===== src/rtl/cbd_reload_down_counter_if.sv =====
// Control/data bundle for the reload down counter: the driver side is master and the
// counter itself is slave.
interface cbd_reload_down_counter_if #(
    parameter int unsigned WIDTH = 4
);
    logic             sd;
    logic             ld;
    logic [WIDTH-1:0] d;
    logic             rld_we;
    logic             start;
    logic             mode;
    logic             en;
    logic             bi;
    logic [WIDTH-1:0] q;
    logic             bo;
    logic             tc;
    logic             busy;
    logic             done;

    modport master (
        output sd, ld, d, rld_we, start, mode, en, bi,
        input  q, bo, tc, busy, done
    );

    modport slave (
        input  sd, ld, d, rld_we, start, mode, en, bi,
        output q, bo, tc, busy, done
    );
endinterface


===== src/rtl/cbd_reload_down_counter.sv =====
// Cascadable down counter/timer with borrow chain, parallel load, auto-reload register
// and a one-shot/periodic run sequencer.
module cbd_reload_down_counter #(
    parameter int unsigned WIDTH = 4
) (
    input logic                         clk_i,
    input logic                         cd_i,
    cbd_reload_down_counter_if.slave    bus
);

    typedef enum logic [1:0] {StIdle, StRun, StDone} state_e;

    state_e           state_q, state_d;
    logic [WIDTH-1:0] q_q, q_d;
    logic [WIDTH-1:0] rld_q, rld_d;
    logic             tc_q, tc_d;
    logic             busy;
    logic             dec;
    logic             q_zero;

    assign busy   = (state_q == StRun);
    assign dec    = busy & bus.bi & bus.en;
    assign q_zero = (q_q == '0);

    always_comb begin
        state_d = state_q;
        q_d     = q_q;
        rld_d   = rld_q;
        tc_d    = 1'b0;

        if (bus.rld_we) begin
            rld_d = bus.d;
        end

        // Reload paths read rld_q, so a same-cycle RLD write only affects the next reload.
        if (bus.sd) begin
            q_d = '1;
        end else if (bus.ld) begin
            q_d = bus.d;
        end else if (bus.start) begin
            q_d     = rld_q;
            state_d = StRun;
        end else if (dec) begin
            if (!q_zero) begin
                q_d = q_q - 1'b1;
            end else begin
                tc_d = 1'b1;
                if (bus.mode) begin
                    q_d = rld_q;
                end else begin
                    state_d = StDone;
                end
            end
        end
    end

    always_ff @(posedge clk_i) begin
        if (cd_i) begin
            state_q <= StIdle;
            q_q     <= '0;
            rld_q   <= '0;
            tc_q    <= 1'b0;
        end else begin
            state_q <= state_d;
            q_q     <= q_d;
            rld_q   <= rld_d;
            tc_q    <= tc_d;
        end
    end

    assign bus.q    = q_q;
    assign bus.tc   = tc_q;
    assign bus.busy = busy;
    assign bus.done = (state_q == StDone);
    assign bus.bo   = dec & q_zero;

endmodule


===== src/flat_wrapper.sv =====
// flat-port wrapper written by rule: the top's interface ports become plain ports
module cbd_reload_down_counter_flat 
#(
    parameter int unsigned WIDTH = 4
)
  (clk_i, cd_i, bus_sd, bus_ld, bus_d, bus_rld_we, bus_start, bus_mode, bus_en, bus_bi, bus_q, bus_bo, bus_tc, bus_busy, bus_done);
  cbd_reload_down_counter_if #(.WIDTH(WIDTH)) bus_i ();
  input logic clk_i;
  input logic cd_i;
  input wire logic [$bits(bus_i.sd)-1:0] bus_sd;
  input wire logic [$bits(bus_i.ld)-1:0] bus_ld;
  input wire logic [$bits(bus_i.d)-1:0] bus_d;
  input wire logic [$bits(bus_i.rld_we)-1:0] bus_rld_we;
  input wire logic [$bits(bus_i.start)-1:0] bus_start;
  input wire logic [$bits(bus_i.mode)-1:0] bus_mode;
  input wire logic [$bits(bus_i.en)-1:0] bus_en;
  input wire logic [$bits(bus_i.bi)-1:0] bus_bi;
  output wire logic [$bits(bus_i.q)-1:0] bus_q;
  output wire logic [$bits(bus_i.bo)-1:0] bus_bo;
  output wire logic [$bits(bus_i.tc)-1:0] bus_tc;
  output wire logic [$bits(bus_i.busy)-1:0] bus_busy;
  output wire logic [$bits(bus_i.done)-1:0] bus_done;
  assign bus_i.sd = bus_sd;
  assign bus_i.ld = bus_ld;
  assign bus_i.d = bus_d;
  assign bus_i.rld_we = bus_rld_we;
  assign bus_i.start = bus_start;
  assign bus_i.mode = bus_mode;
  assign bus_i.en = bus_en;
  assign bus_i.bi = bus_bi;
  assign bus_q = bus_i.q;
  assign bus_bo = bus_i.bo;
  assign bus_tc = bus_i.tc;
  assign bus_busy = bus_i.busy;
  assign bus_done = bus_i.done;
  cbd_reload_down_counter #(.WIDTH(WIDTH)) u_core (.clk_i(clk_i), .cd_i(cd_i), .bus(bus_i));
endmodule

===== config.mk =====
export PLATFORM = ihp-sg13g2
export DESIGN_NAME = cbd_reload_down_counter_flat
export DESIGN_NICKNAME = d
export VERILOG_FILES = /design/src/rtl/cbd_reload_down_counter_if.sv /design/src/rtl/cbd_reload_down_counter.sv /design/src/flat_wrapper.sv
export SDC_FILE = /design/constraint.sdc
export NUM_CORES = 1
export LEC_CHECK = 0
export BUFFER_PORTS_ARGS = -buffer_cell sg13g2_buf_2
export CORE_AREA = 18 18 81 84
export CTS_CLUSTER_SIZE = 4
export DETAILED_ROUTE_END_ITERATION = 6
export DIE_AREA = 0 0 99 102
export SYNTH_ARGS = -nofsm -noshare
export SYNTH_HDL_FRONTEND = slang
export SYNTH_SLANG_ARGS = --single-unit

===== constraint.sdc =====
create_clock -name clk_i -period 1 [get_ports clk_i]
set_input_delay 0.25 -clock clk_i [delete_from_list [all_inputs] [get_ports clk_i]]
set_output_delay 0.25 -clock clk_i [all_outputs]
set_load 0.1 [all_outputs]

# == After elaboration in Yosys (flattened, before gate mapping) ==
# Index checks and enable logic that the tools add are counted.
# op_classes
n_addsub,1
eq_ne,4
n_mux,11
n_bitwise,6
n_reduce_logical,7
# ops
operator,count
4-bit 2-to-1 mux,6
2-bit 2-to-1 mux,4
"5-bit inequality test, second input constant",1
5-bit AND reduction,1
5-bit OR reduction,1
4-bit logical NOT,1
2-bit nonzero test,2
4-bit nonzero test,1
"4-bit by 1-bit subtractor with 4-bit output, second input constant",1
1-bit bitwise AND,3
1-bit NOT,3
"2-bit by 1-bit equality test with 1-bit output, second input constant",1
"2-bit equality test, second input constant",1
"2-bit inequality test, second input constant",1
2-bit AND reduction,1
1-bit 2-to-1 mux,1
# word_totals
ff_bits,11
inputBits,13
output_inout_bits,8

# == Depth between registers and ports, before layout ==
# Gate-level depths: netlist of the first run.
# depth
word_depth,7
ltp_mapped,7
mapped_depth_nobuf,7

# == Worst setup path after synthesis of the first run ==
# OpenSTA, ideal clock, no wires.
# synth_path
path_kind,reg-to-reg
from,register u_core.state_q[0]
to,register u_core.state_q[1]
setup_time_ps,138
arrival_time_ps,1310
setup_slack_ps,-448
path_stages_with_launch,7
cell_sequence,dfrbpq_1 nor2b_2 and3_1 nand2_2 inv_2 nand3b_1 a221oi_1
# synth_via
elab_chain_len,5
# synth_lines
item,line_no,text
from (decl),cbd_reload_down_counter.sv:13,"state_e state_q, state_d;"
from (signal assigned),cbd_reload_down_counter.sv:59,state_q <= StIdle;
from (signal assigned),cbd_reload_down_counter.sv:64,state_q <= state_d;
2-bit by 1-bit equality test with 1-bit output,cbd_reload_down_counter.sv:21,assign busy = (state_q == StRun);
via bus_busy,flat_wrapper.sv:21,output wire logic [$bits(bus_i.busy)-1:0] bus_busy;
1-bit bitwise AND (2 in a row),cbd_reload_down_counter.sv:22,assign dec = busy & bus.bi & bus.en;
2-bit nonzero test (no line),--,
5-bit AND reduction (no line),--,
# The timed path passes the listed nets, and every way through them passes these cells.
# A chain may end at the register's enable or synchronous reset.

# == Worst setup path in the final report of the first run ==
# layout_path
from,"register u_core.q_q[0], in the netlist u_core.bus.q[0]"
to,output port bus_bo
# layout_via
elab_chain_len,2
# layout_lines
item,line_no,text
from (decl),cbd_reload_down_counter.sv:14,"logic [WIDTH-1:0] q_q, q_d;"
from (signal assigned),cbd_reload_down_counter.sv:65,q_q <= q_d;
4-bit logical NOT,cbd_reload_down_counter.sv:23,assign q_zero = (q_q == '0);
1-bit bitwise AND,cbd_reload_down_counter.sv:75,assign bus.bo = dec & q_zero;
to (decl),flat_wrapper.sv:19,output wire logic [$bits(bus_i.bo)-1:0] bus_bo;
# Every way passes these cells.

==> results of run 1 <==
per-layer routing:
metal | vias up | GRT usage | part of all wire
Metal5 | - | 0 | 0
Metal4 | 0 | 0 | 0.0048
Metal3 | 2 | 0.0606 | 0.42
Metal2 | 277 | 0.0898 | 0.57
Metal1 | 375 | - | -
repair_timing:
action	4_1_cts	5_1_grt
endpoints found under the setup margin	3	13
resized for setup	6	5
pin swaps	5	3
cloned	0	0
setup buffers	7	1
final cells by class:
type                       instances  area [sq um]  area share
timing repair buffer              41           435       0.254
inverter                           5          39.9      0.0233
tie                               11          79.8      0.0466
sequential                        11           546       0.319
clock buffer                       3          27.2      0.0159
clock inverter                     1          5.44     0.00317
multi-input combinational         60           581       0.339
logic make-up (layout without fill, tap and decap cells):
| family | count (synthesis) | after routing | share of synthesized area |
|---|---|---|---|
| compound gates | 22 | 22 | 0.193 |
| buf+inv | 7 | 50 | 0.0507 |
| flops | 11 | 11 | 0.456 |
| other cells | 1 | 11 | 0.00614 |
| simple gates | 38 | 38 | 0.293 |
Yosys cell counts (all sizes together) (2+ instances only):
library cell / instances
nand2: 10
inv: 5
buf: 2
nand2b: 9
nor2b: 3
o21ai: 6
nor2: 7
nor4: 2
a221oi: 4
a21oi: 9
or2: 2
a22oi: 2
dfrbpq: 11
flip-flops by register name, summed over array words and instances (netlist names):
| signal | count |
|---|---|
| u_core.bus.q | 4 |
| u_core.rld_q | 4 |
| u_core.state_q | 2 |
| u_core.bus.tc | 1 |
layout by cell type, fill, tap and decap left out:
cell type and count:
inv_8 1, nor4_1 1, a21oi_1 8, nand2_1 9, nor2b_1 2, o21ai_1 6
buf_8 2, dfrbpq_1 7, buf_16 1, nand2b_1 9, or3_1 1, and2_1 1
nand3b_1 1, buf_4 5, a22oi_1 2, nor2b_2 1, a21o_1 1, nor3_1 1
or2_1 2, and3_1 1, nor4_2 1, inv_1 5, buf_1 16, dfrbpq_2 4
a221oi_1 4, nor2_1 7, tiehi 11, a21oi_2 1, buf_2 20, nand2_2 1
power groups by stage:
stage / Sequential [mW] / Combinational, mW / Clock (mW)
after CTS: 0.629 / 0.208 / 0.159
after global placement: 0.639 / 0.193 / 0
final: 0.630 / 0.217 / 0.156
after detailed placement: 0.640 / 0.196 / 0
after global routing: 0.629 / 0.233 / 0.181
after floorplan: 0.692 / 0.0777 / 0
critical path, cell delays in order, from the launching register on:
cell and delay [ns]:
dfrbpq_2 0.20, nor4_2 0.13, buf_2 0.11, nand2_2 0.10, inv_8 0.04, buf_16 0.08
per-stage QoR:
stage | std cells | total power, mW | util
finish | 132 | 1.00 | 0.428
global route | 132 | 1.04 | 0.428
CTS | 132 | 0.996 | 0.420
detailed placement | 121 | 0.836 | 0.392
global placement | 121 | 0.832 | 0.392
floorplan | 89 | 0.770 | -
worst max-delay path by stage:
stage,cells past startpoint,end,slack [ns],startpoint
after global placement,7,u_core.state_q[0],0.02,bus_bi
after detailed placement,6,u_core.state_q[1],0.01,bus_bi
after floorplan,6,u_core.state_q[1],-0.34,u_core.state_q[0]
after CTS,5,bus_bo,-0.1,u_core.state_q[0]
after global routing,5,bus_bo,-0.15,u_core.bus.q[0]
final,5,bus_bo,-0.08,u_core.bus.q[0]
==> results.yml, run 1 <==
floorplanning:
  fp.dieW_microns: 99
  pin_count: 21
  dieArea_sq_um: 10100
  core.rowCount: 17
  taps: 0
  core_area_sq_um: 4010
  die_h_microns: 102
  initial_utilization: 0.295
global_route:
  grt_max_degree: 9
  grt_pass1_wl_microns: 4030
  grt_antenna_before_repair: 0
  grt_usage: 0.0369
  grt_pass1_vias: 716
  grt_overflow: 0
pwr:
  p_comb_frac: 0.216
  seqPwrFrac: 0.628
  power.density_nw_per_um2: 585
  switchingPower_mw: 0.232
  power.internal_mw: 0.770
  p_leak_nw: 151
  vdd_drop_max_uv: 2630
  switching_share: 0.232
  p_clk_frac: 0.156
sta:
  tns_ns: -0.172
  worst_clock_skew_ns: 0.00276
  fin_crit_ns: 1.08
  hold_viol: 0
  relSlewSlack: 0.915
  rsz0062_at_grt: "yes"
  fmaxAchievable_ghz: 0.924
  whs_ns: 0.257
  setup_viol: 5
  fin_crit_sh: 1.08
  slew_viol_final: 0
  fanout_violations: 0
  worst_slew_pin_slew_ns: 0.213
  setup_slack_ns: -0.0820
detailed_routing:
  drc: 0
  ant_nets: 0
  routed_wl_microns: 2490
  dr_wl_metal3_microns: 1060
  wl_metal4_microns: 12
  firstDrtPassIters: 4
  metal2Wirelength_microns: 1420
  drt_iter0_drc: 40
  vias: 654
  viasPerCell: 4.95
  wire_per_inst_microns: 18.8
synth:
  synth_top_cell_by_area: "dfrbpq_1"
  ys_seq_area_frac: 0.456
  yosysWarnings: 1
  ys_ff_latch: 11
  netlist_area_sq_um: 1180
  synth_top_area_share: 0.456
  syn_area_per_cell_sq_um: 15.0
  synth_area_leaders: "dfrbpq_1 (46%), a21oi_1 (6.9%), nand2b_1 (6.9%)"
  syn_inst: 79
  ys_types: 25
  ys.flop_type: "dfrbpq_1"
layout:
  final_layout_size_suffix_gt1_frac: 0.280
  nets: 146
  nFillCells: 263
  area_growth_syn_to_layout_pct: 45.2
  final_cell_area_sq_um: 1710
  diodes: 0
hold_path:
  hp-class: "in2reg"
  hold_start: "bus_d[3]"
  hold_depth: 3
  whs_endpoint: "u_core.rld_q[3]"
run:
  cap_viol_max_count: 0
place:
  gp_congestion: 0.473
  portBuffers: 20
  place_area_sq_um: 1570
  pre_cts_ws_ns: 0.0146
  place_hpwl_microns: 2010
worst_setup_path:
  cp-start-kind: "register"
  reg2regPathDepth: 7
  crit_arrival_ns: 0.83
  timing.rr.start: "u_core.bus.q[0]"
  cp-end-kind: "output pin"
  crit_required_ns: 0.75
  path_max_fanout: 2
  r2r_slack_ns: -0.04
  reg2reg_to: "u_core.state_q[1]"
  critical_path_class: "reg2out"
clock_tree:
  insertion_delay_ns: 0.17
  clk_path_buf_depth: 2
  cts.sinks: 11
  cts_made_buffers: 3
  cts_root_buffer: "buf_2"
  cts_tree: "done"
  clk_pin_slew_worst_paths_ns: 0.07
  cts_hold_buf: 0
  cts_htree_levels: 1
status:
  status: "finished with violations"
  violations: "negative setup slack"
(Power assumes the default switching activity.)
==> run 2, diff against run 1 <==
--- a/config.mk
+++ b/config.mk
@@ -7,6 +7,7 @@
 export LEC_CHECK = 0
 export BUFFER_PORTS_ARGS = -buffer_cell sg13g2_buf_2
 export CORE_AREA = 18 18 81 84
+export CTS_BUF_LIST = sg13g2_buf_8
 export CTS_CLUSTER_SIZE = 4
 export DETAILED_ROUTE_END_ITERATION = 6
 export DIE_AREA = 0 0 99 102
==> constraint.sdc (replaced) <==
create_clock -name clk_i -period 1.05 [get_ports clk_i]
set_input_delay 0.2625 -clock clk_i [delete_from_list [all_inputs] [get_ports clk_i]]
set_output_delay 0.2625 -clock clk_i [all_outputs]
set_load 0.1 [all_outputs]
==> run 2 against run 1 <==
The run still ends with negative setup slack unresolved; sequential share of layout area rose by 0.51 points; hold slack better by 0.054 ns; highest routed layer unchanged; largest cell class unchanged; clock-buffer cell count stayed put; via count up 1.4%; sequential cell count is the same; wire length up 2.5%.
==> results.yml, run 2 (same netlist as run 1, synthesis figures left out) <==
status:
  status: "finished with violations"
  violations: "negative setup slack"
layout:
  final_cell_mix: "buf_2 (22), buf_1 (13), tiehi (11)"
  nets: 142
  final_common_cell: "buf_2"
  stdcell_count: 128
  area_growth_syn_to_layout_pct: 42.9
  final_layout_size_suffix_gt1_frac: 0.305
  final_cell_area_sq_um: 1690
  diodes: 0
floorplanning:
  dieArea_sq_um: 10100
  taps: 0
  fp.dieW_microns: 99
  initial_utilization: 0.295
  pin_count: 21
  die_h_microns: 102
  core_area_sq_um: 4010
  core.rowCount: 17
worst_setup_path:
  crit_arrival_ns: 0.80
  cp-end-kind: "output pin"
  cp_cell_sequence: "nor4_2 > nand2_2 > inv_8 > buf_16"
  timing.rr.start: "u_core.bus.q[0]"
  crit_required_ns: 0.79
  path_max_fanout: 3
  r2r_slack_ns: 0
  cp-start-kind: "register"
  reg2regPathDepth: 6
  slowest_delay_ns: 0.22
  reg2reg_to: "u_core.bus.q[0]"
  critical_path_class: "reg2out"
  crit_slowest_cell: "nor4_2"
sta:
  worst_clock_skew_ns: 0.00222
  relSlewSlack: 0.915
  rsz0062_at_grt: "yes"
  setup_slack_ns: -0.0158
  fin_crit_ns: 1.07
  fin_crit_sh: 1.02
  fanout_violations: 0
  hold_viol: 0
  setup_viol: 2
  slew_viol_final: 0
  fmaxAchievable_ghz: 0.938
  worst_slew_pin_slew_ns: 0.214
hold_path:
  hp-class: "reg2reg"
  hold_start: "u_core.rld_q[1]"
  hold_depth: 2
  whs_endpoint: "u_core.rld_q[1]"
place:
  placed_cells: 116
  pre_cts_ws_ns: 0.00515
  place_hpwl_microns: 2050
  gp_congestion: 0.490
  portBuffers: 20
  place_area_sq_um: 1530
pwr:
  p_leak_nw: 150
  power_mw: 1.11
  vdd_drop_max_uv: 3460
  power.density_nw_per_um2: 661
global_route:
  grt_usage: 0.0398
  grt_overflow: 0
  grt_antenna_before_repair: 0
  grt_pass1_wl_microns: 4390
  grt_max_degree: 9
  grt_pass1_vias: 740
detailed_routing:
  wire_per_inst_microns: 19.9
  vias: 663
  firstDrtPassIters: 4
  drt_iter0_drc: 68
  viasPerCell: 5.18
  drc: 0
  ant_nets: 0
  routed_wl_microns: 2550
clock_tree:
  insertion_delay_ns: 0.12
  clk_pin_slew_worst_paths_ns: 0.03
  cts.sinks: 11
  cts_tree: "done"
  cts_root_buffer: "buf_8"
  cts_hold_buf: 0
  clk_path_buf_depth: 2
  cts_made_buffers: 3
  cts_htree_levels: 1
run:
  cap_viol_max_count: 0
==> run 2: metrics by stage <==
step,utilization,TNS [ns],hold WS [ns]
4_1_cts,0.414,-0.0109,0.314
3_5_place_dp,0.381,0,0.305
2_1_floorplan,-,-1.38,0.273
5_1_grt,0.421,-0.428,0.323
6_report,0.421,-0.0203,0.311
3_3_place_gp,0.381,0,0.290
==> run 2: power by group <==
group / switching, mW / total [mW] / internal [mW]
logic: 0.125 / 0.195 / 0.0699
registers: 0.00781 / 0.605 / 0.597
clock network: 0.101 / 0.315 / 0.213
==> run 2: repair_timing <==
item,4_1_cts,5_1_grt
setup endpoints to repair,3,8
gates resized for setup,1,7
setup buffers,8,0
pin swaps,3,11
==> run 2: final cells by class <==
class / count / area, sq um
flip-flops and latches: 11 / 546
multi-input cells: 60 / 591
tie cells: 11 / 79.8
fillers: 280 / 2320
clock inverters: 1 / 5.44
inverters: 5 / 39.9
repair buffers: 37 / 354
clock buffers: 3 / 70.8
==> run 2: worst max-delay path by stage <==
stage	start	end	slack, ns	cells after the start
finish	u_core.bus.q[0]	bus_bo	-0.02	4
global route	u_core.bus.q[0]	bus_bo	-0.10	4
CTS	u_core.bus.q[1]	bus_bo	-0.01	4
detailed placement	u_core.bus.q[2]	u_core.state_q[1]	0.005	5
global placement	u_core.bus.q[2]	u_core.state_q[1]	0.03	5
floorplan	u_core.state_q[0]	u_core.state_q[1]	-0.29	6
==> run 2: layer usage <==
layer	up-vias	wire length [microns]	track usage
Metal5	-	0	0
Metal4	0	48	0
Metal3	8	1060	0.0632
Metal2	287	1440	0.0997
Metal1	368	-	-
==> run 2: critical path, delay by kind of cell, from the launching register on <==
| family | cells | cell delay (ns) |
|---|---|---|
| and+or+nand+nor | 2 | 0.37 |
| DFF | 1 | 0.18 |
| buffers and inverters | 2 | 0.12 |
==> run 3, diff against run 2 <==
==> constraint.sdc (replaced) <==
create_clock -name clk_i -period 1.2 [get_ports clk_i]
set_input_delay 0.3 -clock clk_i [delete_from_list [all_inputs] [get_ports clk_i]]
set_output_delay 0.3 -clock clk_i [all_outputs]
set_load 0.1 [all_outputs]
==> run 3 against run 2 <==
The run now ends clean; cell area down 9.0%; sequential cell count unchanged; sequential power down 12%; largest cell class unchanged; highest routed layer unchanged.
==> results.yml, run 3 (same netlist as run 1, synthesis figures left out) <==
status:
  status: "complete, no violations"
layout:
  final_cell_area_sq_um: 1530
  final_common_cell: "buf_2"
  stdcell_count: 115
  final_layout_size_suffix_gt1_frac: 0.235
  post-route-util: 0.383
  nFillCells: 274
  nets: 129
  final_cell_mix: "buf_2 (19), dfrbpq_1 (11), tiehi (11)"
  area_growth_syn_to_layout_pct: 30.0
  diodes: 0
clock_tree:
  cts_hold_buf: 0
  cts_made_buffers: 3
  cts_tree: "done"
  ctsResizeCount: 0
  insertion_delay_ns: 0.12
  cts_htree_levels: 1
  clk_pin_slew_worst_paths_ns: 0.03
  cts.sinks: 11
  clk_path_buf_depth: 2
  cts_root_buffer: "buf_8"
sta:
  setup_viol: 0
  fin_crit_sh: 0.950
  fmaxAchievable_ghz: 0.877
  setup_slack_ns: 0.0600
  fanout_violations: 0
  worst_slew_pin_slew_ns: 0.216
  hold_viol: 0
  relSlewSlack: 0.914
  worst_clock_skew_ns: 0.000366
  rsz0062_at_grt: "no"
  fin_crit_ns: 1.14
  whs_ns: 0.307
  slew_viol_final: 0
  tns_ns: 0
worst_setup_path:
  reg2regPathDepth: 6
  timing.rr.start: "u_core.bus.q[0]"
  cp_num_cells: 5
  crit_slowest_cell: "dfrbpq_1"
  r2r_slack_ns: 0.10
  reg2reg_to: "u_core.bus.q[0]"
  path_max_fanout: 3
  slowest_delay_ns: 0.19
  critical_path_class: "reg2out"
  critPathTopFamily: "simple AND/OR/NAND/NOR gates"
  cp-start-kind: "register"
  critPathBufInv: 2
  crit_arrival_ns: 0.84
  cp_cell_sequence: "nor2b_2 > and3_1 > nand2_2 > inv_8 > buf_8"
  cp-end-kind: "output pin"
  crit_required_ns: 0.90
global_route:
  grt_max_degree: 9
  grt_usage: 0.0361
  grt_pass1_wl_microns: 3920
  grt_pass1_vias: 628
  grt_antenna_before_repair: 0
  grt_overflow: 0
detailed_routing:
  ant_nets: 0
  drt_iter0_drc: 24
  routed_wl_microns: 2360
  viasPerCell: 5.43
  drc: 0
  firstDrtPassIters: 4
  wire_per_inst_microns: 20.5
  vias: 625
floorplanning:
  pin_count: 21
  fp.dieW_microns: 99
  die_h_microns: 102
  core_area_sq_um: 4010
  dieArea_sq_um: 10100
  taps: 0
  core.rowCount: 17
  initial_utilization: 0.295
place:
  pre_cts_ws_ns: 0.107
  portBuffers: 20
  placed_cells: 110
  gp_congestion: 0.457
  place_area_sq_um: 1450
  place_hpwl_microns: 2010
pwr:
  p_leak_nw: 160
  vdd_drop_max_uv: 3490
  power_mw: 0.953
  power.density_nw_per_um2: 621
hold_path:
  hold_start: "u_core.rld_q[3]"
  hold_depth: 2
  whs_endpoint: "u_core.rld_q[3]"
  hp-class: "reg2reg"
run:
  cap_viol_max_count: 0
## run 3: changes by cell type in the layout (fill, tap and decap cells not counted), sizes merged
cell	change
buf	-13
## run 3: routing by layer
layer / wire length, microns / up-vias / global-route usage
Metal1: - / 341 / -
Metal2: 1380 / 264 / 0.105
Metal3: 915 / 20 / 0.0457
Metal4: 70 / 0 / 0
Metal5: 0 / - / 0
## run 3: where the power goes
part           total [mW]  switching, mW  internal [mW]
clock network       0.274         0.0878          0.186
logic               0.145         0.0958         0.0496
registers           0.533         0.0137          0.519
total               0.953          0.197          0.755
## run 3: what timing repair did
| action | in CTS | in global routing |
|---|---|---|
| setup buffers | 1 | 0 |
| hold endpoints to repair | 0 | 0 |
| pin swaps | 1 | 1 |
| setup endpoints to repair | 1 | 1 |
## run 3: final cells by class
type	instances	area (sq um)	share of cell area
Tie cell	11	79.8	0.0520
Clock buffer	3	70.8	0.0461
Multi-Input combinational cell	60	575	0.375
Inverter	5	39.9	0.0260
Clock inverter	1	5.44	0.00355
Sequential cell	11	539	0.351
Timing Repair Buffer	24	225	0.147
## run 3: worst reg2reg max path: cells and delay by family (launching register included)
kind / cells / stage delay [ns]
buffers and inverters: 1 / 0.13
AOI/OAI and AO/OA: 2 / 0.22
DFF: 1 / 0.24
and+or+nand+nor: 3 / 0.38
## run 3: worst max-delay path by stage
stage | startpoint | endpoint | slack, ns
final | u_core.state_q[0] | bus_bo | 0.06
after global routing | u_core.bus.q[0] | bus_bo | 0.002
after CTS | u_core.bus.q[0] | bus_bo | 0.04
after detailed placement | u_core.bus.q[0] | bus_bo | 0.11
after global placement | u_core.bus.q[0] | bus_bo | 0.1
after floorplan | u_core.state_q[0] | u_core.state_q[1] | -0.14
